==> config.mk <==
export PLATFORM = asap7
export DESIGN_NAME = cam_i2c_responder
export DESIGN_NICKNAME = d
export VERILOG_FILES = /design/src/rtl/cam_i2c_pkg.sv /design/src/rtl/i2c_line_sync.sv /design/src/rtl/cam_i2c_responder.sv
export SDC_FILE = /design/constraint.sdc
export NUM_CORES = 1
export LEC_CHECK = 0
export BUFFER_PORTS_ARGS = -buffer_cell BUFx3_ASAP7_75t_R
export CORE_MARGIN = 1.2
export CORE_UTILIZATION = 35
export CORNER = WC
export DETAILED_ROUTE_END_ITERATION = 16
export GPL_TIMING_DRIVEN = 0
export REMOVE_ABC_BUFFERS = 1
export SYNTH_ARGS = -nofsm -noshare
export SYNTH_HDL_FRONTEND = slang
export SYNTH_SLANG_ARGS = --single-unit
==> constraint.sdc <==
# times in ps, capacitances in fF
create_clock -name clk -period 810 [get_ports clk]
set_input_delay 121.5 -clock clk [delete_from_list [all_inputs] [get_ports clk]]
set_output_delay 121.5 -clock clk [all_outputs]
set_load 2 [all_outputs]
==> src/rtl/cam_i2c_pkg.sv <==
// +--------------------------------------------------------------------------+
// | cam_i2c_pkg                                                              |
// | Shared state encoding, report geometry and report byte lookup.           |
// | Rev 1.0                                                                  |
// +--------------------------------------------------------------------------+
`default_nettype none

package cam_i2c_pkg;

  localparam int         REPORT_LEN     = 16;
  localparam logic [6:0] DEF_DEV_ADDR   = 7'h58;
  localparam logic [7:0] DEF_REPORT_PTR = 8'h36;

  typedef enum logic [3:0] {
    ST_IDLE     = 4'd0,
    ST_ADDR     = 4'd1,
    ST_ADDR_ACK = 4'd2,
    ST_WR_BYTE  = 4'd3,
    ST_WR_ACK   = 4'd4,
    ST_RD_BYTE  = 4'd5,
    ST_RD_ACK   = 4'd6,
    ST_IGNORE   = 4'd7
  } cam_state_e;

  // snap = {y[9:8], x[9:8], size, y[7:0], x[7:0]}; bytes past 3 are padding.
  function automatic logic [7:0] report_byte(input logic [4:0]  idx,
                                             input logic        valid,
                                             input logic [23:0] snap);
    logic [7:0] b;
    b = 8'hFF;
    if (!valid) begin
      b = 8'h00;
    end else begin
      case (idx)
        5'd0:    b = 8'h00;
        5'd1:    b = snap[7:0];
        5'd2:    b = snap[15:8];
        5'd3:    b = snap[23:16];
        default: b = 8'hFF;
      endcase
    end
    return b;
  endfunction

endpackage

`default_nettype wire

==> src/rtl/i2c_line_sync.sv <==
// +--------------------------------------------------------------------------+
// | i2c_line_sync                                                            |
// | Two-flop synchronizers for SCL/SDA plus edge, START and STOP detection.  |
// | Rev 1.0                                                                  |
// +--------------------------------------------------------------------------+
`default_nettype none

module i2c_line_sync (
  input  logic clk,
  input  logic reset,
  input  logic scl,
  input  logic sda,
  output logic sda_level,
  output logic scl_rise,
  output logic scl_fall,
  output logic start,
  output logic stop
);

  logic [1:0] r_scl_sync;
  logic [1:0] r_sda_sync;
  logic       r_scl_d;
  logic       r_sda_d;

  // Reset to the idle-bus level so leaving reset never fakes an edge.
  always_ff @(posedge clk or posedge reset) begin
    if (reset) begin
      r_scl_sync <= 2'b11;
      r_sda_sync <= 2'b11;
      r_scl_d    <= 1'b1;
      r_sda_d    <= 1'b1;
    end else begin
      r_scl_sync <= {r_scl_sync[0], scl};
      r_sda_sync <= {r_sda_sync[0], sda};
      r_scl_d    <= r_scl_sync[1];
      r_sda_d    <= r_sda_sync[1];
    end
  end

  assign sda_level = r_sda_sync[1];
  assign scl_rise  =  r_scl_sync[1] & ~r_scl_d;
  assign scl_fall  = ~r_scl_sync[1] &  r_scl_d;
  assign start     =  r_scl_sync[1] &  r_scl_d & ~r_sda_sync[1] &  r_sda_d;
  assign stop      =  r_scl_sync[1] &  r_scl_d &  r_sda_sync[1] & ~r_sda_d;

endmodule

`default_nettype wire

==> src/rtl/cam_i2c_responder.sv <==
// +--------------------------------------------------------------------------+
// | cam_i2c_responder                                                        |
// | I2C target: pointer/config writes and blob report reads.                 |
// | Optional macro CAM_TXN_COUNT_EN adds the txn_count output.               |
// | Rev 1.0                                                                  |
// +--------------------------------------------------------------------------+
`default_nettype none

module cam_i2c_responder
  import cam_i2c_pkg::*;
#(
  parameter logic [6:0] DEV_ADDR   = DEF_DEV_ADDR,
  parameter logic [7:0] REPORT_PTR = DEF_REPORT_PTR
) (
  input  logic       clk,
  input  logic       reset,
  input  logic       i2c_scl,
  input  logic       i2c_sda_in,
  output logic       i2c_sda_out,
  output logic       i2c_sda_dir,
  input  logic [9:0] blob_x,
  input  logic [9:0] blob_y,
  input  logic [3:0] blob_size,
  output logic       cfg_wr,
  output logic [7:0] cfg_addr,
  output logic [7:0] cfg_data,
  output logic       busy
`ifdef CAM_TXN_COUNT_EN
  ,
  output logic [7:0] txn_count
`endif
);

  logic        w_sda, w_scl_rise, w_scl_fall, w_start, w_stop;
  cam_state_e  r_state, w_state_nxt;
  logic        r_sda_dir, w_sda_dir_nxt;
  logic [3:0]  r_bit_cnt;
  logic [7:0]  r_shift, r_tx, r_pointer;
  logic        r_rw, r_ptr_loaded, r_busy, r_rd_valid;
  logic [4:0]  r_rd_cnt, w_rd_cnt_inc;
  logic [23:0] r_snap;
  logic        r_cfg_wr;
  logic [7:0]  r_cfg_addr, r_cfg_data;
  logic        w_byte_done, w_addr_match, w_addr_ack;
  logic [7:0]  w_rd_byte;

  i2c_line_sync u_line_sync (
    .clk       (clk),
    .reset     (reset),
    .scl       (i2c_scl),
    .sda       (i2c_sda_in),
    .sda_level (w_sda),
    .scl_rise  (w_scl_rise),
    .scl_fall  (w_scl_fall),
    .start     (w_start),
    .stop      (w_stop)
  );

  assign w_byte_done  = (r_bit_cnt == 4'd8);
  assign w_addr_match = (r_shift[7:1] == DEV_ADDR);
  assign w_addr_ack   = (r_state == ST_ADDR) && w_scl_fall && w_byte_done &&
                        w_addr_match && !w_start && !w_stop;
  assign w_rd_byte    = report_byte(r_rd_cnt, r_rd_valid, r_snap);
  assign w_rd_cnt_inc = (r_rd_cnt == 5'(REPORT_LEN)) ? r_rd_cnt : r_rd_cnt + 5'd1;

  always_ff @(posedge clk or posedge reset) begin
    if (reset) begin
      r_state   <= ST_IDLE;
      r_sda_dir <= 1'b0;
    end else begin
      r_state   <= w_state_nxt;
      r_sda_dir <= w_sda_dir_nxt;
    end
  end

  // SDA drive only ever changes on a detected SCL fall, START or STOP.
  always_comb begin
    w_state_nxt   = r_state;
    w_sda_dir_nxt = r_sda_dir;
    if (w_start) begin
      w_state_nxt   = ST_ADDR;
      w_sda_dir_nxt = 1'b0;
    end else if (w_stop) begin
      w_state_nxt   = ST_IDLE;
      w_sda_dir_nxt = 1'b0;
    end else begin
      case (r_state)
        ST_ADDR: if (w_scl_fall && w_byte_done) begin
          w_state_nxt   = w_addr_match ? ST_ADDR_ACK : ST_IGNORE;
          w_sda_dir_nxt = w_addr_match;
        end
        ST_ADDR_ACK: if (w_scl_fall) begin
          w_state_nxt   = r_rw ? ST_RD_BYTE : ST_WR_BYTE;
          w_sda_dir_nxt = r_rw ? ~w_rd_byte[7] : 1'b0;
        end
        ST_WR_BYTE: if (w_scl_fall && w_byte_done) begin
          w_state_nxt   = ST_WR_ACK;
          w_sda_dir_nxt = 1'b1;
        end
        ST_WR_ACK: if (w_scl_fall) begin
          w_state_nxt   = ST_WR_BYTE;
          w_sda_dir_nxt = 1'b0;
        end
        ST_RD_BYTE: if (w_scl_fall) begin
          w_state_nxt   = w_byte_done ? ST_RD_ACK : ST_RD_BYTE;
          w_sda_dir_nxt = w_byte_done ? 1'b0 : ~r_tx[6];
        end
        ST_RD_ACK: if (w_scl_rise && w_sda) begin
          w_state_nxt   = ST_IGNORE;
          w_sda_dir_nxt = 1'b0;
        end else if (w_scl_fall) begin
          w_state_nxt   = ST_RD_BYTE;
          w_sda_dir_nxt = ~w_rd_byte[7];
        end
        default: ;
      endcase
    end
  end

  always_ff @(posedge clk or posedge reset) begin
    if (reset) begin
      r_bit_cnt    <= '0;
      r_shift      <= '0;
      r_tx         <= '0;
      r_pointer    <= '0;
      r_rw         <= 1'b0;
      r_ptr_loaded <= 1'b0;
      r_busy       <= 1'b0;
      r_rd_valid   <= 1'b0;
      r_rd_cnt     <= '0;
      r_snap       <= '0;
      r_cfg_wr     <= 1'b0;
      r_cfg_addr   <= '0;
      r_cfg_data   <= '0;
    end else begin
      r_cfg_wr <= 1'b0;
      if (w_start) begin
        r_bit_cnt <= '0;
      end else if (w_stop) begin
        r_busy <= 1'b0;
      end else begin
        if (w_scl_rise) begin
          r_shift   <= {r_shift[6:0], w_sda};
          r_bit_cnt <= r_bit_cnt + 4'd1;
        end
        case (r_state)
          ST_ADDR: if (w_scl_fall && w_byte_done) begin
            r_busy <= w_addr_match;
            if (w_addr_match) begin
              r_rw         <= r_shift[0];
              r_ptr_loaded <= 1'b0;
              if (r_shift[0]) begin
                r_snap     <= {blob_y[9:8], blob_x[9:8], blob_size, blob_y[7:0], blob_x[7:0]};
                r_rd_valid <= (r_pointer == REPORT_PTR);
                r_rd_cnt   <= '0;
              end
            end
          end
          ST_ADDR_ACK: if (w_scl_fall) begin
            r_bit_cnt <= '0;
            if (r_rw) begin
              r_tx     <= w_rd_byte;
              r_rd_cnt <= w_rd_cnt_inc;
            end
          end
          ST_WR_BYTE: if (w_scl_fall && w_byte_done) begin
            if (!r_ptr_loaded) begin
              r_pointer    <= r_shift;
              r_ptr_loaded <= 1'b1;
            end else begin
              r_cfg_wr   <= 1'b1;
              r_cfg_addr <= r_pointer;
              r_cfg_data <= r_shift;
              r_pointer  <= r_pointer + 8'd1;
            end
          end
          ST_WR_ACK: if (w_scl_fall) begin
            r_bit_cnt <= '0;
          end
          ST_RD_BYTE: if (w_scl_fall) begin
            r_tx <= {r_tx[6:0], 1'b1};
          end
          ST_RD_ACK: if (w_scl_rise && w_sda) begin
            r_busy <= 1'b0;
          end else if (w_scl_fall) begin
            r_tx      <= w_rd_byte;
            r_rd_cnt  <= w_rd_cnt_inc;
            r_bit_cnt <= '0;
          end
          default: ;
        endcase
      end
    end
  end

`ifdef CAM_TXN_COUNT_EN
  logic       r_txn_open;
  logic [7:0] r_txn_count;

  always_ff @(posedge clk or posedge reset) begin
    if (reset) begin
      r_txn_open  <= 1'b0;
      r_txn_count <= '0;
    end else if (w_stop) begin
      r_txn_open <= 1'b0;
      if (r_txn_open) r_txn_count <= r_txn_count + 8'd1;
    end else if (w_addr_ack) begin
      r_txn_open <= 1'b1;
    end
  end

  assign txn_count = r_txn_count;
`endif

  assign i2c_sda_out = 1'b0;
  assign i2c_sda_dir = r_sda_dir;
  assign busy        = r_busy;
  assign cfg_wr      = r_cfg_wr;
  assign cfg_addr    = r_cfg_addr;
  assign cfg_data    = r_cfg_data;

endmodule

`default_nettype wire
==> asap7_excerpts/config.mk <==
# Some lines of asap7/config.mk
# A value set with ?= is a default, which the design's own settings replace.
export DONT_USE_CELLS          = *x1p*_ASAP7* *xp*_ASAP7*
export DONT_USE_CELLS          += SDF* ICG*
export MIN_ROUTING_LAYER       ?= M2
export MIN_CLK_ROUTING_LAYER   ?= M4
export MAX_ROUTING_LAYER       ?= M7
==> asap7_excerpts/tech.lef <==
# Some lines of asap7/lef/asap7_tech_1x_201209.lef
LAYER M1
  TYPE ROUTING ;
  DIRECTION VERTICAL ;
  PITCH 0.036 ;
  WIDTH 0.018 ;
END M1
LAYER M2
  TYPE ROUTING ;
  DIRECTION HORIZONTAL ;
  WIDTH 0.018 ;
  PITCH 0.045 0.036 ;
END M2
LAYER M3
  TYPE ROUTING ;
  DIRECTION VERTICAL ;
  PITCH 0.036 ;
  WIDTH 0.018 ;
END M3
LAYER M4
  TYPE ROUTING ;
  DIRECTION HORIZONTAL ;
  PITCH 0.048 ;
  WIDTH 0.024 ;
END M4
LAYER M5
  TYPE ROUTING ;
  DIRECTION VERTICAL ;
  PITCH 0.048 ;
  WIDTH 0.024 ;
END M5
LAYER M6
  TYPE ROUTING ;
  DIRECTION HORIZONTAL ;
  PITCH 0.064 ;
  WIDTH 0.032 ;
END M6
LAYER M7
  TYPE ROUTING ;
  DIRECTION VERTICAL ;
  PITCH 0.064 ;
  WIDTH 0.032 ;
  TYPE ROUTING ;
  DIRECTION VERTICAL ;
END M7
# Some lines of asap7/lef/asap7sc7p5t_28_R_1x_220121a.lef
SITE asap7sc7p5t
  CLASS CORE ;
  SIZE 0.054 BY 0.270 ;
END asap7sc7p5t
==> asap7_excerpts/setRC.tcl <==
# Some lines of asap7/setRC.tcl
# Resistance in kohm and capacitance in fF, per um of wire. Final timing uses extracted values instead.
set_layer_rc -layer M2 -resistance 4.62311E-02 -capacitance 1.84542E-01
set_layer_rc -layer M3 -resistance 3.63251E-02 -capacitance 1.53955E-01
set_layer_rc -layer M4 -resistance 2.03083E-02 -capacitance 1.89434E-01
set_layer_rc -layer M5 -resistance 1.93005E-02 -capacitance 1.71593E-01
set_layer_rc -layer M6 -resistance 1.18619E-02 -capacitance 1.76146E-01
set_layer_rc -layer M7 -resistance 1.25311E-02 -capacitance 1.47030E-01
set_wire_rc -signal -resistance 3.23151E-02 -capacitance 1.73323E-01
set_wire_rc -clock -resistance 5.13971E-02 -capacitance 1.44549E-01
==> asap7_excerpts/cells.lib <==
/* Excerpt of the cell library that the flow read, with its values unchanged. Cells: for some kinds
   of gate, the type with the most instances after synthesis of run 1. It also covers part of the
   worst setup path after layout of run 1. Some of that path's arcs have their delay table, in full.
   All files have the units and conditions of the first. Everything else is left out. */
/* asap7/lib/NLDM/asap7sc7p5t_INVBUF_RVT_SS_nldm_220122.lib.gz */
library (asap7sc7p5t_INVBUF_RVT_SS_nldm_211120) {
  delay_model : table_lookup;
  capacitive_load_unit (1,ff);
  leakage_power_unit : "1pW";
  time_unit : "1ps";
  voltage_unit : "1V";
  input_threshold_pct_fall : 50;
  input_threshold_pct_rise : 50;
  nom_temperature : 100;
  nom_voltage : 0.63;
  output_threshold_pct_fall : 50;
  output_threshold_pct_rise : 50;
  slew_lower_threshold_pct_fall : 10;
  slew_lower_threshold_pct_rise : 10;
  slew_upper_threshold_pct_fall : 90;
  slew_upper_threshold_pct_rise : 90;
  operating_conditions (PVT_0P63V_100C) {
    process : 1;
    temperature : 100;
    voltage : 0.63;
  }
  lu_table_template (delay_template_7x7_x1) {
    variable_1 : input_net_transition;
    variable_2 : total_output_net_capacitance;
  }
  cell (INVx1_ASAP7_75t_R) {
    area : 0.04374;
    leakage_power () {
      value : 707.158;
    }
    pin (Y) {
      direction : output;
      function : "!A";
      timing () {
        related_pin : "A";
        timing_sense : negative_unate;
        timing_type : combinational;
        cell_fall (delay_template_7x7_x1) {
          index_1 ("5, 10, 20, 40, 80, 160, 320");
          index_2 ("0.72, 1.44, 2.88, 5.76, 11.52, 23.04, 46.08");
          values ( \
            "8.10077, 11.6397, 18.61, 32.5206, 60.4052, 116.053, 227.272", \
            "10.0385, 13.475, 20.5114, 34.4091, 62.2385, 117.783, 229.035", \
            "13.3213, 17.2632, 24.2587, 38.2193, 66.037, 121.527, 232.688", \
            "17.9629, 23.5335, 31.9242, 45.8725, 73.6283, 129.002, 240.03", \
            "24.2246, 32.2549, 44.0278, 61.344, 89.3587, 144.255, 254.776", \
            "32.7812, 43.8698, 60.0924, 84.6722, 119.795, 176.055, 286.655", \
            "43.8774, 59.4999, 82.2933, 116.631, 166.354, 236.966, 349.355" \
          );
        }
      }
    }
    pin (A) {
      direction : input;
      capacitance : 0.578766;
    }
  }
}
/* asap7/lib/NLDM/asap7sc7p5t_OA_RVT_SS_nldm_211120.lib.gz */
library (asap7sc7p5t_OA_RVT_SS_nldm_211120) {
  cell (OA21x2_ASAP7_75t_R) {
    area : 0.10206;
    leakage_power () {
      value : 2495.68;
    }
    pin (Y) {
      direction : output;
      function : "(A1 * B) + (A2 * B)";
    }
    pin (A1) {
      direction : input;
      capacitance : 0.513005;
    }
    pin (A2) {
      direction : input;
      capacitance : 0.542924;
    }
    pin (B) {
      direction : input;
      capacitance : 0.531608;
    }
  }
}
/* asap7/lib/NLDM/asap7sc7p5t_SEQ_RVT_SS_nldm_220123.lib */
library (asap7sc7p5t_SEQ_RVT_SS_nldm_220123) {
  cell (DFFASRHQNx1_ASAP7_75t_R) {
    area : 0.37908;
    leakage_power () {
      value : 4004.39;
    }
    pin (QN) {
      direction : output;
      function : "IQN";
    }
    pin (CLK) {
      direction : input;
      capacitance : 0.433982;
    }
    pin (D) {
      direction : input;
      capacitance : 0.527811;
    }
    pin (RESETN) {
      direction : input;
      capacitance : 0.704025;
    }
    pin (SETN) {
      direction : input;
      capacitance : 1.02641;
    }
    ff (IQN,IQNN) {
      clear : "!SETN";
      clocked_on : "CLK";
      next_state : "!D";
      preset : "!RESETN";
    }
  }
}
/* asap7/lib/NLDM/asap7sc7p5t_SIMPLE_RVT_SS_nldm_211120.lib.gz */
library (asap7sc7p5t_SIMPLE_RVT_SS_nldm_211120) {
  lu_table_template (delay_template_7x7_x1) {
    variable_1 : input_net_transition;
    variable_2 : total_output_net_capacitance;
  }
  cell (NAND2x1_ASAP7_75t_R) {
    area : 0.08748;
    leakage_power () {
      value : 1019.9;
    }
    pin (Y) {
      direction : output;
      function : "(!A) + (!B)";
      timing () {
        related_pin : "A";
        timing_sense : negative_unate;
        timing_type : combinational;
        cell_rise (delay_template_7x7_x1) {
          index_1 ("5, 10, 20, 40, 80, 160, 320");
          index_2 ("0.72, 1.44, 2.88, 5.76, 11.52, 23.04, 46.08");
          values ( \
            "15.0962, 19.883, 29.2549, 47.7918, 84.6969, 158.391, 305.688", \
            "16.7544, 21.5823, 30.9931, 49.4975, 86.3887, 160.096, 307.408", \
            "20.3222, 25.1208, 34.5319, 53.1347, 90.0094, 163.691, 310.89", \
            "27.0473, 32.5429, 42.1174, 60.3528, 97.3364, 171.251, 318.23", \
            "36.5192, 44.0199, 56.3233, 75.6876, 112.783, 186.234, 333.076", \
            "49.6106, 59.9014, 76.6312, 102.907, 143.096, 216.843, 363.528", \
            "67.8863, 81.7722, 104.887, 140.586, 195.538, 278.349, 425.004" \
          );
        }
      }
    }
    pin (A) {
      direction : input;
      capacitance : 0.924899;
    }
    pin (B) {
      direction : input;
      capacitance : 0.924444;
    }
  }
  cell (OR3x1_ASAP7_75t_R) {
    area : 0.08748;
    leakage_power () {
      value : 1201.74;
    }
    pin (Y) {
      direction : output;
      function : "(A) + (B) + (C)";
    }
    pin (A) {
      direction : input;
      capacitance : 0.549179;
    }
    pin (B) {
      direction : input;
      capacitance : 0.510903;
    }
    pin (C) {
      direction : input;
      capacitance : 0.511424;
    }
  }
  cell (OR4x1_ASAP7_75t_R) {
    area : 0.10206;
    pin (Y) {
      direction : output;
      function : "(A) + (B) + (C) + (D)";
      timing () {
        related_pin : "D";
        timing_sense : positive_unate;
        timing_type : combinational;
        cell_rise (delay_template_7x7_x1) {
          index_1 ("5, 10, 20, 40, 80, 160, 320");
          index_2 ("0.72, 1.44, 2.88, 5.76, 11.52, 23.04, 46.08");
          values ( \
            "21.061, 26.1238, 35.7018, 54.3779, 91.3547, 165.04, 312.246", \
            "22.95, 27.9731, 37.5911, 56.26, 93.2058, 166.931, 314.171", \
            "26.5799, 31.5864, 41.1741, 59.8793, 96.8759, 170.582, 317.799", \
            "32.9523, 38.0242, 47.602, 66.2856, 103.291, 177.003, 324.225", \
            "41.9058, 47.0199, 56.6244, 75.3798, 112.442, 186.158, 333.374", \
            "54.1391, 59.4139, 68.9977, 87.798, 124.925, 198.733, 346.002", \
            "70.0221, 75.8093, 85.6691, 104.406, 141.538, 215.376, 362.825" \
          );
        }
      }
    }
    pin (A) {
      direction : input;
      capacitance : 0.553988;
    }
    pin (B) {
      direction : input;
      capacitance : 0.50988;
    }
    pin (C) {
      direction : input;
      capacitance : 0.505853;
    }
    pin (D) {
      direction : input;
      capacitance : 0.524946;
    }
  }
}
### Yosys cells after proc, flatten, opt, wreduce, memory -nomap -nowiden

Index checks and enable logic that the tools add are counted.
Widths: inputs -> output; s select.

| word-level totals | value |
|---|---|
| logic and storage cells | 147 |
| RAM bits | 0 |
| register bits | 88 |
| memories kept | 0 |
| ROM bits | 0 |
| latch bits | 0 |

| cells by class | value |
|---|---|
| $add $sub $neg | 3 |
| bitwise logic cells | 15 |
| order comparisons | 0 |
| multiplexer cells | 60 |
| $mul | 0 |
| reduce and logical (&&, ||, !) cells | 19 |
| equal/unequal tests | 31 |
| divide/modulo/power cells | 0 |
| shift-type cells | 0 |

Operators with widths:

| kind | count |
|---|---|
| $mux 4 | 14 |
| $mux 5 | 8 |
| $mux 7 | 5 |
| $pmux 8 s4 | 1 |
| $pmux 4 s6 | 1 |
| $pmux 7 s3 | 1 |
| $mux 1 | 20 |
| $mux 8 | 2 |
| $ne 2x2->1 const B | 8 |
| $ne 4x2->1 const B | 4 |
| $pmux 5 s3 | 1 |
| $eq 4x3->1 const B | 3 |
| $reduce_and 6->1 | 2 |
| $eq 5x2->1 const B | 2 |
| $reduce_and 10->1 | 1 |
| $reduce_and 5->1 | 2 |
| $reduce_bool 3->1 | 3 |
| $add 8x1->8 const B | 1 |
| $eq 4x2->1 const B | 2 |
| $eq 8x6->1 const B | 1 |
| $not 1->1 | 8 |
| $pmux 4 s2 | 1 |
| $reduce_and 4->1 | 2 |
| $reduce_and 8->1 | 1 |
| other kinds (24) | 34 |

### Depth between registers and ports, before layout

Gate-level depths: netlist of run 1.

| depth | value |
|---|---|
| depth in word-level cells | 9 |
| mapped depth | 8 |
| depth with buffers taken out | 5 |

### Hierarchy

From an unflattened synthesis of run 1, not the netlist that was laid out.

| unflattened totals | value |
|---|---|
| cell total of the unflattened synthesis | 500 |
| area total of the unflattened synthesis | 70.771 sq um |

Modules (own cells, without submodules):

| module | area an instance (sq um) | cells each | times used |
|---|---|---|---|
| cam_i2c_responder | 67.680 | 482 | 1 |
| i2c_line_sync | 3.091 | 18 | 1 |

### Least setup slack after synthesis of run 1

Ideal clock, no wire load.

| timing path | value |
|---|---|
| kind | register -> register |
| start point | register r_bit_cnt[0] |
| end point | register r_snap[23] |
| arrival time | 443.1 ps |
| buffers on the path | 2 |
| required time | 776.0 ps |
| cell stages (with the launch flop) | 8 |
| path slack | 332.9 ps |
| cell sequence | DFFASRHQNx1 NAND2x1 OR5x1 OR5x1 BUFx6f NOR2x2 BUFx6f OA21x2 |

| on the way | value |
|---|---|
| cells in the longest elaborated chain, start to end | 3 |

RTL lines:

| element | RTL line | text |
|---|---|---|
| start, declared | cam_i2c_responder.sv:37 | `logic [3:0] r_bit_cnt;` |
| start signal, assigned | cam_i2c_responder.sv:144 | `r_bit_cnt <= r_bit_cnt + 4'd1;` |
| $eq 4x4->1 | cam_i2c_responder.sv:59 | `assign w_byte_done = (r_bit_cnt == 4'd8);` |
| $logic_and 1x1->1 | cam_i2c_responder.sv:147 | `ST_ADDR: if (w_scl_fall && w_byte_done) begin` |
| $reduce_and 6->1 (no source line) | n/a |  |
| end signal, assigned | cam_i2c_responder.sv:153 | `r_snap <= {blob_y[9:8], blob_x[9:8], blob_size, blob_y[7:0], blob_x[7:0]};` |
| end, declared | cam_i2c_responder.sv:41 | `logic [23:0] r_snap;` |

Every way passes these cells.
A chain may end at the register's enable or synchronous reset.

### Final worst setup path of run 1

| timing path | value |
|---|---|
| start point | register r_state[0] |
| end point | register r_cfg_addr[7], in the netlist cfg_addr[7] |

| on the way | value |
|---|---|
| cells in the longest elaborated chain, start to end | 2 |

RTL lines:

| element | RTL line | text |
|---|---|---|
| start, declared | cam_i2c_responder.sv:35 | `cam_state_e r_state, w_state_nxt;` |
| start signal, assigned | cam_i2c_responder.sv:71 | `r_state <= w_state_nxt;` |
| $eq 4x2->1 | cam_i2c_responder.sv:146 | `case (r_state)` |
| $reduce_and 5->1 (no source line) | n/a |  |
| end signal, assigned | cam_i2c_responder.sv:172 | `r_cfg_addr <= r_pointer;` |
| end, declared | cam_i2c_responder.sv:43 | `logic [7:0] r_cfg_addr, r_cfg_data;` |

Every way passes these cells.

### Use of the excerpt's cells after synthesis of run 1

Cells by type:

| cell type | count | area (sq um) |
|---|---|---|
| DFFASRHQNx1 | 87 | 32.980 |
| INVx1 | 73 | 3.193 |
| OA21x2 | 54 | 5.511 |
| OR3x1 | 48 | 4.199 |
| NAND2x1 | 29 | 2.537 |
| OR4x1 | 7 | 0.714 |
| other types (33) | 206 | 21.870 |
| all cells | 504 | 71.005 |

### Cell delays on the worst setup path of the routed design of run 1

Extracted parasitics: loads include the wires, and delays are computed at the effective capacitance, not at the whole load.

| start of the path | value |
|---|---|
| kind | register -> register |
| clock arrival at the launching flip-flop | 95.1 ps |

Arc by arc:

| cell type | timing arc | transitions | input wire delay (ps) | slew at the input (ps) | fanout | load capacitance (fF) | arc delay (ps) | arrival at the output (ps) |
|---|---|---|---|---|---|---|---|---|
| DFFASRHQNx1 | CLK -> QN | rise -> rise | 0.0 | 38.0 | 13 | 9.53 | 155.7 | 250.8 |
| INVx1 | A -> Y | rise -> fall | 1.8 | 159.4 | 9 | 6.19 | 86.8 | 339.5 |
| NAND2x1 | A -> Y | fall -> rise | 0.6 | 98.9 | 7 | 4.81 | 75.0 | 415.0 |
| OR4x1 | D -> Y | rise -> rise | 0.5 | 113.4 | 23 | 17.45 | 151.5 | 567.0 |
| INVx1 | A -> Y | rise -> fall | 8.5 | 270.4 | 11 | 10.68 | 144.2 | 719.7 |
| AOI21x1 | A2 -> Y | fall -> rise | 2.5 | 179.1 | 1 | 0.62 | 35.2 | 757.3 |

| at the end point | value |
|---|---|
| arrival time | 757.4 ps |
| required time | 870.0 ps |
| path slack | 112.6 ps |

==> results.cfg, run 1 <==
[floorplan]
boundaryPins = 48
placeableCoreArea_sq_um = 199
dieArea_sq_um = 277
num_rows = 52
start_util_pct = 35.7
die_height_microns = 16.6
die_w_microns = 16.6

[setup_path]
critPathArrivalTime_ps = 757
cp-end-kind = flop
r2r_slack_ps = 113
cp-endpoint = cfg_addr[7]
startpoint = r_state[0]
required_ps = 870
r2r_end = cfg_addr[7]
crit_fanout = 23
cp-start-kind = flop
cpMostUsedCell = INVx1
crit-reg2reg-launch = r_state[0]
rr_worst_depth = 5
cp_cell_sequence = INVx1 > NAND2x1 > OR4x1 > INVx1 > AOI21x1
slowest_delay_ps = 156
cp_slowest_cell = DFFASRHQNx1
crit_type = flop to flop

[clocking]
cts_setup_buffers = 0
cts_hold_buf = 0
cts_root_buf = BUFx4
clk_pin_slew_ps = 38
cts_sinks = 87
cts_tree = built
post_cts_resized = 0
cts_made_buffers = 9
insertion_delay_ps = 97
clk_path_buf_depth = 2
h-tree-depth = 3

[cells_and_area]
nets = 643
finalNonFillerCells = 724
fin_area_sq_um = 81.0
area_delta_synth_final_pct = 14.0
drive_gt1_share_pct = 30.5
n_antenna_cell = 0

[power]
irDropWorstVdd_mv = 1.05
total_power_mw = 0.249
netSwitchingFraction_pct = 39.8
pwr-share-comb_pct = 32.4
p_per_area_mw_per_mm2 = 3080
seqPwrFrac_pct = 44.7
p_sw_mw = 0.0992
clkPwrFrac_pct = 22.9
internal_power_mw = 0.149
leakage_nw = 876

[timing]
setup_tns_ps = 0
post-route-period-util_pct = 86.1
relSlewSlack_pct = 15.4
tightest_slew_ps = 271
rsz0062_at_grt = no
worst_slack_ps = 113
min_period_ps = 697
fin_worst_skew_ps = 8.09
clock.fmax_mhz = 1430
setup_viol = 0
finalMaxSlewViolations = 0
final-hold-violation-count = 0

[drt]
routed_via_density = 6.75
firstDrtPassIters = 4
wl_m3_microns = 653
drt-initial-drc-count = 165
drc = 0
wirelength_microns = 1300
wl_m2_microns = 521
final_antenna_net_count = 0
route.m4.wl_microns = 100
route.vias.total = 4887
wire_per_inst_microns = 1.80

[synth]
postSynthCellCount = 504
synth-seq-cells = 87
synth_fa_ha_area_share_pct = 0
synthArstFlopShare_pct = 100
synth_comb_area_leader = compound AO/OA/AOI/OAI gates
yosysUniqueCellTypes = 39
synth_compound_area_share_pct = 22.3
synth_top_area_cell = DFFASRHQNx1
netlist_area_sq_um = 71.0
synth-seq-area-share_pct = 46.4
netlist_top_cells_area = DFFASRHQNx1, OA21x2, OR3x1, INVx1, NAND2x1
syn_area_per_cell_sq_um = 0.141
synth-xor-area-share_pct = 0.903
synth_ff_type = DFFASRHQNx1
synth_top_area_share_pct = 46.4
yosys.area_share.simple_pct = 20.3
yosys_warnings = 1

[placement]
dp_cells = 704
place.gp.congestion = 0.576
numPortBuffers = 46
pre_cts_slack_ps = 68.8
hpwlAfterDp_microns = 918
dpl-instance-area_sq_um = 78.8

[min_path]
worstHoldPathType = primary input to flop
min_path_cells = 1

[grt]
gr-total-overflow = 0
grt_first_pass_wirelength_microns = 2180
grt_pass1_vias = 4606
grt_max_degree = 39
grt_usage_pct = 5.86

[outcome]
status = completed

[run]
drv_cap = 0
==> power groups by stage <==
stage | Combinational, mW | Sequential, mW | Clock (mW)
after CTS | 0.0786 | 0.112 | 0.0590
after global placement | 0.0769 | 0.114 | 0
final | 0.0806 | 0.111 | 0.0571
after floorplan | 0.0662 | 0.110 | 0
after detailed placement | 0.0783 | 0.114 | 0
after global routing | 0.0851 | 0.113 | 0.0618
==> metrics by stage <==
step | utilization (%) | hold slack, ps
2_1_floorplan | - | 67.2
3_3_place_gp | 39.3 | 68.5
3_5_place_dp | 39.7 | 67.9
4_1_cts | 40.5 | 15.0
5_1_grt | 40.8 | 9.47
6_report | 40.8 | 18.7
==> registers in the layout (all words and copies together) (netlist names) <==
signal / count
u_line_sync.r_scl_sync: 2
u_line_sync.r_scl_d: 1
cfg_wr: 1
busy: 1
r_rw: 1
r_rd_valid: 1
cfg_addr: 8
r_tx: 7
r_shift: 8
r_ptr_loaded: 1
r_state: 3
u_line_sync.r_sda_sync: 2
i2c_sda_dir: 1
r_snap: 24
r_bit_cnt: 4
u_line_sync.r_sda_d: 1
cfg_data: 8
r_pointer: 8
r_rd_cnt: 5
==> Yosys cell counts, types with 3 or more instances <==
cell / count
AND2x2: 26
AND3x1: 15
AND4x1: 5
AND5x1: 4
AO21x1: 21
AO32x1: 5
AOI21x1: 20
AOI22x1: 6
BUFx12f: 3
BUFx2: 29
BUFx6f: 5
DFFASRHQNx1: 87
INVx1: 73
NAND2x1: 29
NOR2x1: 8
OA211x2: 19
OA21x2: 54
OAI21x1: 5
OR2x2: 9
OR3x1: 48
OR4x1: 7
OR5x1: 5
==> cell families after synthesis <==
kind of cell	after synthesis
other cells	2
simple gates	158
flops	87
buf+inv	112
compound gates	141
xor+xnor	4
==> routing by layer <==
layer | vias to the layer above | track usage, % | share of wire, %
M1 | 1846 | - | -
M2 | 2750 | 13.3 | 40
M3 | 259 | 11.7 | 50
M4 | 32 | 2.04 | 7.7
M5 | 0 | 1.56 | 2.2
M6 | 0 | 0 | 0
M7 | - | 0 | 0
==> worst min path at each step <==
| stage | start | end | slack (ps) |
|---|---|---|---|
| 2_1_floorplan | u_line_sync.r_scl_sync[0] | u_line_sync.r_scl_sync[1] | 67 |
| 3_3_place_gp | u_line_sync.r_sda_sync[0] | u_line_sync.r_sda_sync[1] | 68 |
| 3_5_place_dp | u_line_sync.r_scl_sync[0] | u_line_sync.r_scl_sync[1] | 68 |
| 4_1_cts | i2c_sda_in | u_line_sync.r_sda_sync[0] | 15 |
| 5_1_grt | i2c_sda_in | u_line_sync.r_sda_sync[0] | 9 |
| 6_report | i2c_sda_in | u_line_sync.r_sda_sync[0] | 19 |
==> layout make-up <==
| cell class | count | area (sq um) |
|---|---|---|
| flip-flops and latches | 87 | 33.0 |
| repair buffers | 52 | 5.25 |
| multi-input cells | 303 | 30.9 |
| well taps | 104 | 3.03 |
| inverters | 74 | 3.38 |
| fillers | 1015 | 118 |
| clock inverters | 4 | 0.365 |
| clock buffers | 12 | 1.24 |
| tie cells | 88 | 3.85 |
==> layout by cell type, fill, tap and decap left out, types with 2 or more instances in the layout <==
cell type	netlist	layout
AO22x1	2	2
AOI22x1	6	6
AO21x1	21	21
OAI21x1	5	5
BUFx6f	5	4
BUFx4	0	9
BUFx3	1	46
AOI21x1	20	20
OA21x2	54	54
AO221x1	2	2
OR5x1	5	5
OR4x1	7	7
NAND2x1	29	29
AND2x2	26	26
AND5x1	4	4
XNOR2x2	2	2
XOR2x2	2	2
BUFx2	29	2
OR2x2	9	9
INVx1	73	72
OR3x1	48	48
INVx3	0	2
NOR2x1	8	8
BUFx16f	0	2
OA211x2	19	19
AO32x1	5	5
AND4x1	5	5
AND3x1	15	15
TIEHIx1	1	87
DFFASRHQNx1	87	87
==> critical path, delay by kind of cell, from the launching register on <==
kind	cells	cell delay, ps
AO/OA/AOI/OAI	1	35
buffers and inverters	2	231
flip-flops	1	156
AND/OR/NAND/NOR	2	226
Power figures use the tool's default switching activity.
==> run 2: changes to the inputs <==
CORE_MARGIN = 2   (was 1.2)
CORE_UTILIZATION = 60   (was 35)
PLACE_DENSITY = 0.82   (was unset)
SYNTH_HIERARCHICAL = 1   (was unset)
SYNTH_MINIMUM_KEEP_SIZE = 0   (was unset)
==> run 2 against run 1 <==
Against the previous run: design area grew 0.47%; non-clock buffer count grew 4; register-to-register slack improved by 61 ps; critical endpoint is now r_snap[11]; largest cell class unchanged.
==> results.cfg, run 2 <==
[timing]
setup_viol = 0
post-route-period-util_pct = 78.5
rsz0062_at_grt = no
worst_slack_ps = 174
setup_tns_ps = 0
relSlewSlack_pct = 33.3
min_period_ps = 636
final-hold-violation-count = 0
clock.fmax_mhz = 1570
finalMaxSlewViolations = 0
tightest_slew_ps = 213
fin_worst_skew_ps = 5.90

[cells_and_area]
top_register = r_snap
nets = 647
fin_area_sq_um = 81.4
mostFrequentLayoutCells = DFFASRHQNx1, TIEHIx1, OA21x2
area_delta_synth_final_pct = 15.0
n_antenna_cell = 0
largest_reg_flops = 24
drive_gt1_share_pct = 29.8
final_util_pct = 71.5

[placement]
dpl-instance-area_sq_um = 79.5
place.gp.congestion = 0.613
pre_cts_slack_ps = 187
numPortBuffers = 46
hpwlAfterDp_microns = 940

[setup_path]
crit_type = flop to flop
r2r_end = r_snap[11]
cp-end-kind = flop
required_ps = 875
crit-reg2reg-launch = r_state[1]
cp-start-kind = flop
rr_worst_depth = 8
crit_fanout = 13
r2r_slack_ps = 174
critPathArrivalTime_ps = 701

[floorplan]
die_height_microns = 14.9
start_util_pct = 62.2
dieArea_sq_um = 221
boundaryPins = 48
placeableCoreArea_sq_um = 114
die_w_microns = 14.9
num_rows = 39

[clocking]
insertion_delay_ps = 92
post_cts_resized = 0
cts_root_buf = BUFx4
clk_pin_slew_ps = 38
cts_tree = built
cts_setup_buffers = 0
cts_made_buffers = 9
h-tree-depth = 3
cts_sinks = 87
clk_path_buf_depth = 2
cts_hold_buf = 0

[synth]
netlist_top_cells_area = DFFASRHQNx1, OA21x2, NAND2x1, AO21x1, INVx1
synth_ff_type = DFFASRHQNx1
synth_top_area_cell = DFFASRHQNx1
synthArstFlopShare_pct = 100
yosysUniqueCellTypes = 40
netlist_area_sq_um = 70.8
synth-seq-cells = 87
yosys-top-cells-count = DFFASRHQNx1, OA21x2, INVx1, NAND2x1, AO21x1
synth_top_area_share_pct = 46.6
yosys_warnings = 33
syn_area_per_cell_sq_um = 0.142
synth-seq-area-share_pct = 46.6
postSynthCellCount = 500
post-synth-top-count-cell = DFFASRHQNx1

[drt]
routed_via_density = 7.00
route.vias.total = 4911
firstDrtPassIters = 3
final_antenna_net_count = 0
drc = 0
wirelength_microns = 1250
drt-initial-drc-count = 148
wire_per_inst_microns = 1.78

[grt]
gr-total-overflow = 0
grt_max_degree = 30
grt_first_pass_wirelength_microns = 2070
grt_usage_pct = 6.78
grt_pass1_vias = 4491

[min_path]
min_path_cells = 1
worstHoldStart = i2c_sda_in
worstHoldPathType = primary input to flop
min_to = u_line_sync/r_sda_sync[0]

[power]
irDropWorstVdd_mv = 1.81
p_per_area_mw_per_mm2 = 3200
leakage_nw = 890

[run]
drv_cap = 0

[outcome]
status = completed
==> run 2: changes by cell type in the layout (fill, tap and decap cells not counted), moves of 6 or more <==
cell and delta:
NAND2x1 +29, OR3x1 -29, AOI21x1 -15, OA21x2 +15
AO21x1 +13, INVx1 -10, AND2x2 -9, OA211x2 -7
OAI22x1 +7, AO221x1 +6
==> run 2: worst max-delay path by stage <==
stage | depth (start not counted) | end | slack, ps | startpoint
after floorplan | 5 | r_rd_valid | 123 | r_state[1]
after global placement | 4 | r_rd_valid | 36 | r_state[1]
after detailed placement | 8 | r_snap[11] | 187 | r_state[1]
after CTS | 8 | r_snap[11] | 180 | r_state[1]
after global routing | 8 | r_snap[11] | 159 | r_state[1]
final | 8 | r_snap[11] | 174 | r_state[1]
==> run 2: report_power, final <==
| group | switching, mW | internal, mW |
|---|---|---|
| registers | 0.0197 | 0.0843 |
| clock network | 0.0316 | 0.0310 |
| logic | 0.0480 | 0.0451 |
==> run 2: area by class of cell <==
cell class	instances	area, sq um
Sequential cell	87	33.0
Fill cell	606	32.4
Multi-Input combinational cell	312	31.7
Timing Repair Buffer	56	5.83
Tie cell	88	3.85
Inverter	65	2.93
Tap cell	78	2.27
Clock buffer	15	1.75
Clock inverter	1	0.0875
==> run 2: stage by stage <==
step / hold slack [ps] / cells / power [mW]
floorplan: 67.2 / 552 / 0.183
global placement: 67.5 / 676 / 0.196
detailed placement: 68.4 / 686 / 0.199
CTS: 20.6 / 702 / 0.260
global route: 14.8 / 702 / 0.271
finish: 23.4 / 702 / 0.261
==> run 2: critical path, stage by stage, from the launching register on <==
cell and delay [ps]:
DFFASRHQNx1 165, INVx1 91, OR3x1 76, OR5x1 95, BUFx6f 46, BUFx6f 37
BUFx6f 36, NAND2x1 18, OA21x2 36
==> run 2: metal layers <==
metal  up-vias  wire length [microns]  global-route usage, %
M5           0                     36                   2.25
M6           0                      0                      0
M2        2737                    457                   15.1
M7           -                      0                      0
M3         282                    641                   13.6
M4          31                    117                   2.11
M1        1861                      -                      -
==> run 2: cells by family (layout without fill, tap and decap cells) <==
kind of cell    count (synthesis)  after routing  synth area share (%)
compound gates                154            154                  24.2
buf+inv                        98            137                  8.49
flops                          87             87                  46.6
other cells                     3             88                 0.185
simple gates                  158            158                  20.5
==> run 3: changes to the inputs <==
CORE_UTILIZATION = 54   (was 60)
PLACE_DENSITY = 0.78   (was 0.82)
clock period = 581 ps   (was 810 ps; I/O delays follow)
==> run 3 against run 2 <==
Against the previous run: count of clock-buffer cells in the layout shrank 2; highest routed layer is now M7; via count is 2.1% higher; design area increased by 2.4%; largest power group is now combinational logic; combinational power is 51% higher.
==> results.cfg, run 3 (synthesis results as in run 2) <==
[cells_and_area]
regArea_sq_um = 33.0
final.fill_count = 655
finalNonFillerCells = 724
drive_gt1_share_pct = 32.2
largest_reg_flops = 24
n_antenna_cell = 0
mostFrequentLayoutCells = DFFASRHQNx1, TIEHIx1, OA21x2
nets = 666
top_register = r_snap
area_delta_synth_final_pct = 17.8
multi_input_area_sq_um = 32.1

[clocking]
clk_pin_slew_ps = 35
cts_made_buffers = 9
cts_root_buf = BUFx4
insertion_delay_ps = 95
h-tree-depth = 3
cts_tree = built
cts_sinks = 87
clk_path_buf_depth = 2

[floorplan]
num_rows = 41
boundaryPins = 48
die_w_microns = 15.4
placeableCoreArea_sq_um = 126
die_height_microns = 15.4
dieArea_sq_um = 239
start_util_pct = 56.1

[grt]
grt_max_degree = 34
gr-total-overflow = 0
grt_pass1_vias = 4480
grt_usage_pct = 6.49
grt_first_pass_wirelength_microns = 2110

[power]
irDropWorstVdd_mv = 1.62
p_per_area_mw_per_mm2 = 4390
leakage_nw = 923

[setup_path]
cp-end-kind = flop
required_ps = 647
cp-start-kind = flop
slowest_delay_ps = 104
cp_slowest_cell = DFFASRHQNx1
critical_path.top_delay_family = simple AND/OR/NAND/NOR gates
cp_cell_sequence = NOR2x1 > AND3x4 > OR2x2 > OR5x1 > OR5x1 > BUFx6f > BUFx6f > NAND2x1 > OA21x2
crit_type = flop to flop
critPathArrivalTime_ps = 635
startpoint = u_line_sync/r_scl_d
crit-reg2reg-launch = u_line_sync/r_scl_d
path_buf_inv = 2
crit_fanout = 11

[timing]
fin_worst_skew_ps = 7.36
tightest_slew_ps = 170
final-hold-violation-count = 0
setup_viol = 0
worst_slack_ps = 12.2
rsz0062_at_grt = yes
clock.fmax_mhz = 1760
finalMaxSlewViolations = 0
post-route-period-util_pct = 97.9
holdWs_ps = 15.0
min_period_ps = 569
relSlewSlack_pct = 46.8

[drt]
drt-initial-drc-count = 108
final_antenna_net_count = 0
wirelength_microns = 1310
route.vias.total = 5016
drc = 0
routed_via_density = 6.93
wire_per_inst_microns = 1.81
firstDrtPassIters = 6

[run]
drv_cap = 0

[outcome]
status = completed

[min_path]
worstHoldPathType = primary input to flop
worstHoldStart = i2c_sda_in

[placement]
hpwlAfterDp_microns = 964
numPortBuffers = 46
dp_cells = 690
place.gp.congestion = 0.627
pre_cts_slack_ps = -61.5
==> run 3: layer usage <==
layer  up-vias  track usage [%]  wire length (microns)
M7           -            0.142                      2
M6           2                0                      0
M5           2             2.38                     45
M4          37             1.82                    110
M3         293             12.9                    659
M2        2784             14.5                    491
M1        1898                -                      -
==> run 3: stage by stage <==
stage | cell area, sq um | TNS (ps) | power (mW) | utilization, %
after floorplan | 71.4 | -3704 | 0.255 | -
after global placement | 77.8 | -7826 | 0.274 | 61.7
after detailed placement | 79.6 | -853 | 0.277 | 63.1
after CTS | 82.1 | 0 | 0.361 | 65.1
after global routing | 83.3 | -1.88 | 0.379 | 66.1
final | 83.3 | 0 | 0.366 | 66.1
==> run 3: layout make-up <==
| type | instances | area share, % |
|---|---|---|
| sequential | 87 | 39.6 |
| clock inverter | 2 | 0.192 |
| timing repair buffer | 75 | 8.85 |
| tap | 82 | 2.87 |
| clock buffer | 13 | 1.85 |
| tie | 88 | 4.62 |
| multi-input combinational | 312 | 38.5 |
| inverter | 65 | 3.52 |
==> run 3: what timing repair did <==
item / CTS / global route
gates resized for setup: 4 / 2
endpoints found under the hold margin: 2 / 10
hold buffers: 2 / 1
pin swaps: 2 / 3
setup buffers: 4 / 12
endpoints found under the setup margin: 27 / 17
==> run 3: power by group <==
part / internal [mW] / total [mW] / leakage, nW / switching (mW)
Sequential: 0.118 / 0.141 / 176 / 0.0228
Clock: 0.0390 / 0.0834 / 29.1 / 0.0443
Combinational: 0.0668 / 0.142 / 718 / 0.0743
Total: 0.223 / 0.366 / 923 / 0.141
==> run 3: path summary, 6_finish.rpt <==
kind | endpoint | slack, ps | cells after the start
setup / recovery | r_snap[11] | 12 | 9
hold / removal | u_line_sync/r_sda_sync[0] | 15 | 2
setup reg to reg | r_snap[11] | 12 | 9
hold reg to reg | u_line_sync/r_scl_sync[1] | 68 | 1
max in group asynchronous | r_tx[4] | 458 | 4
min in group asynchronous | r_rd_cnt[3] | 30 | 3
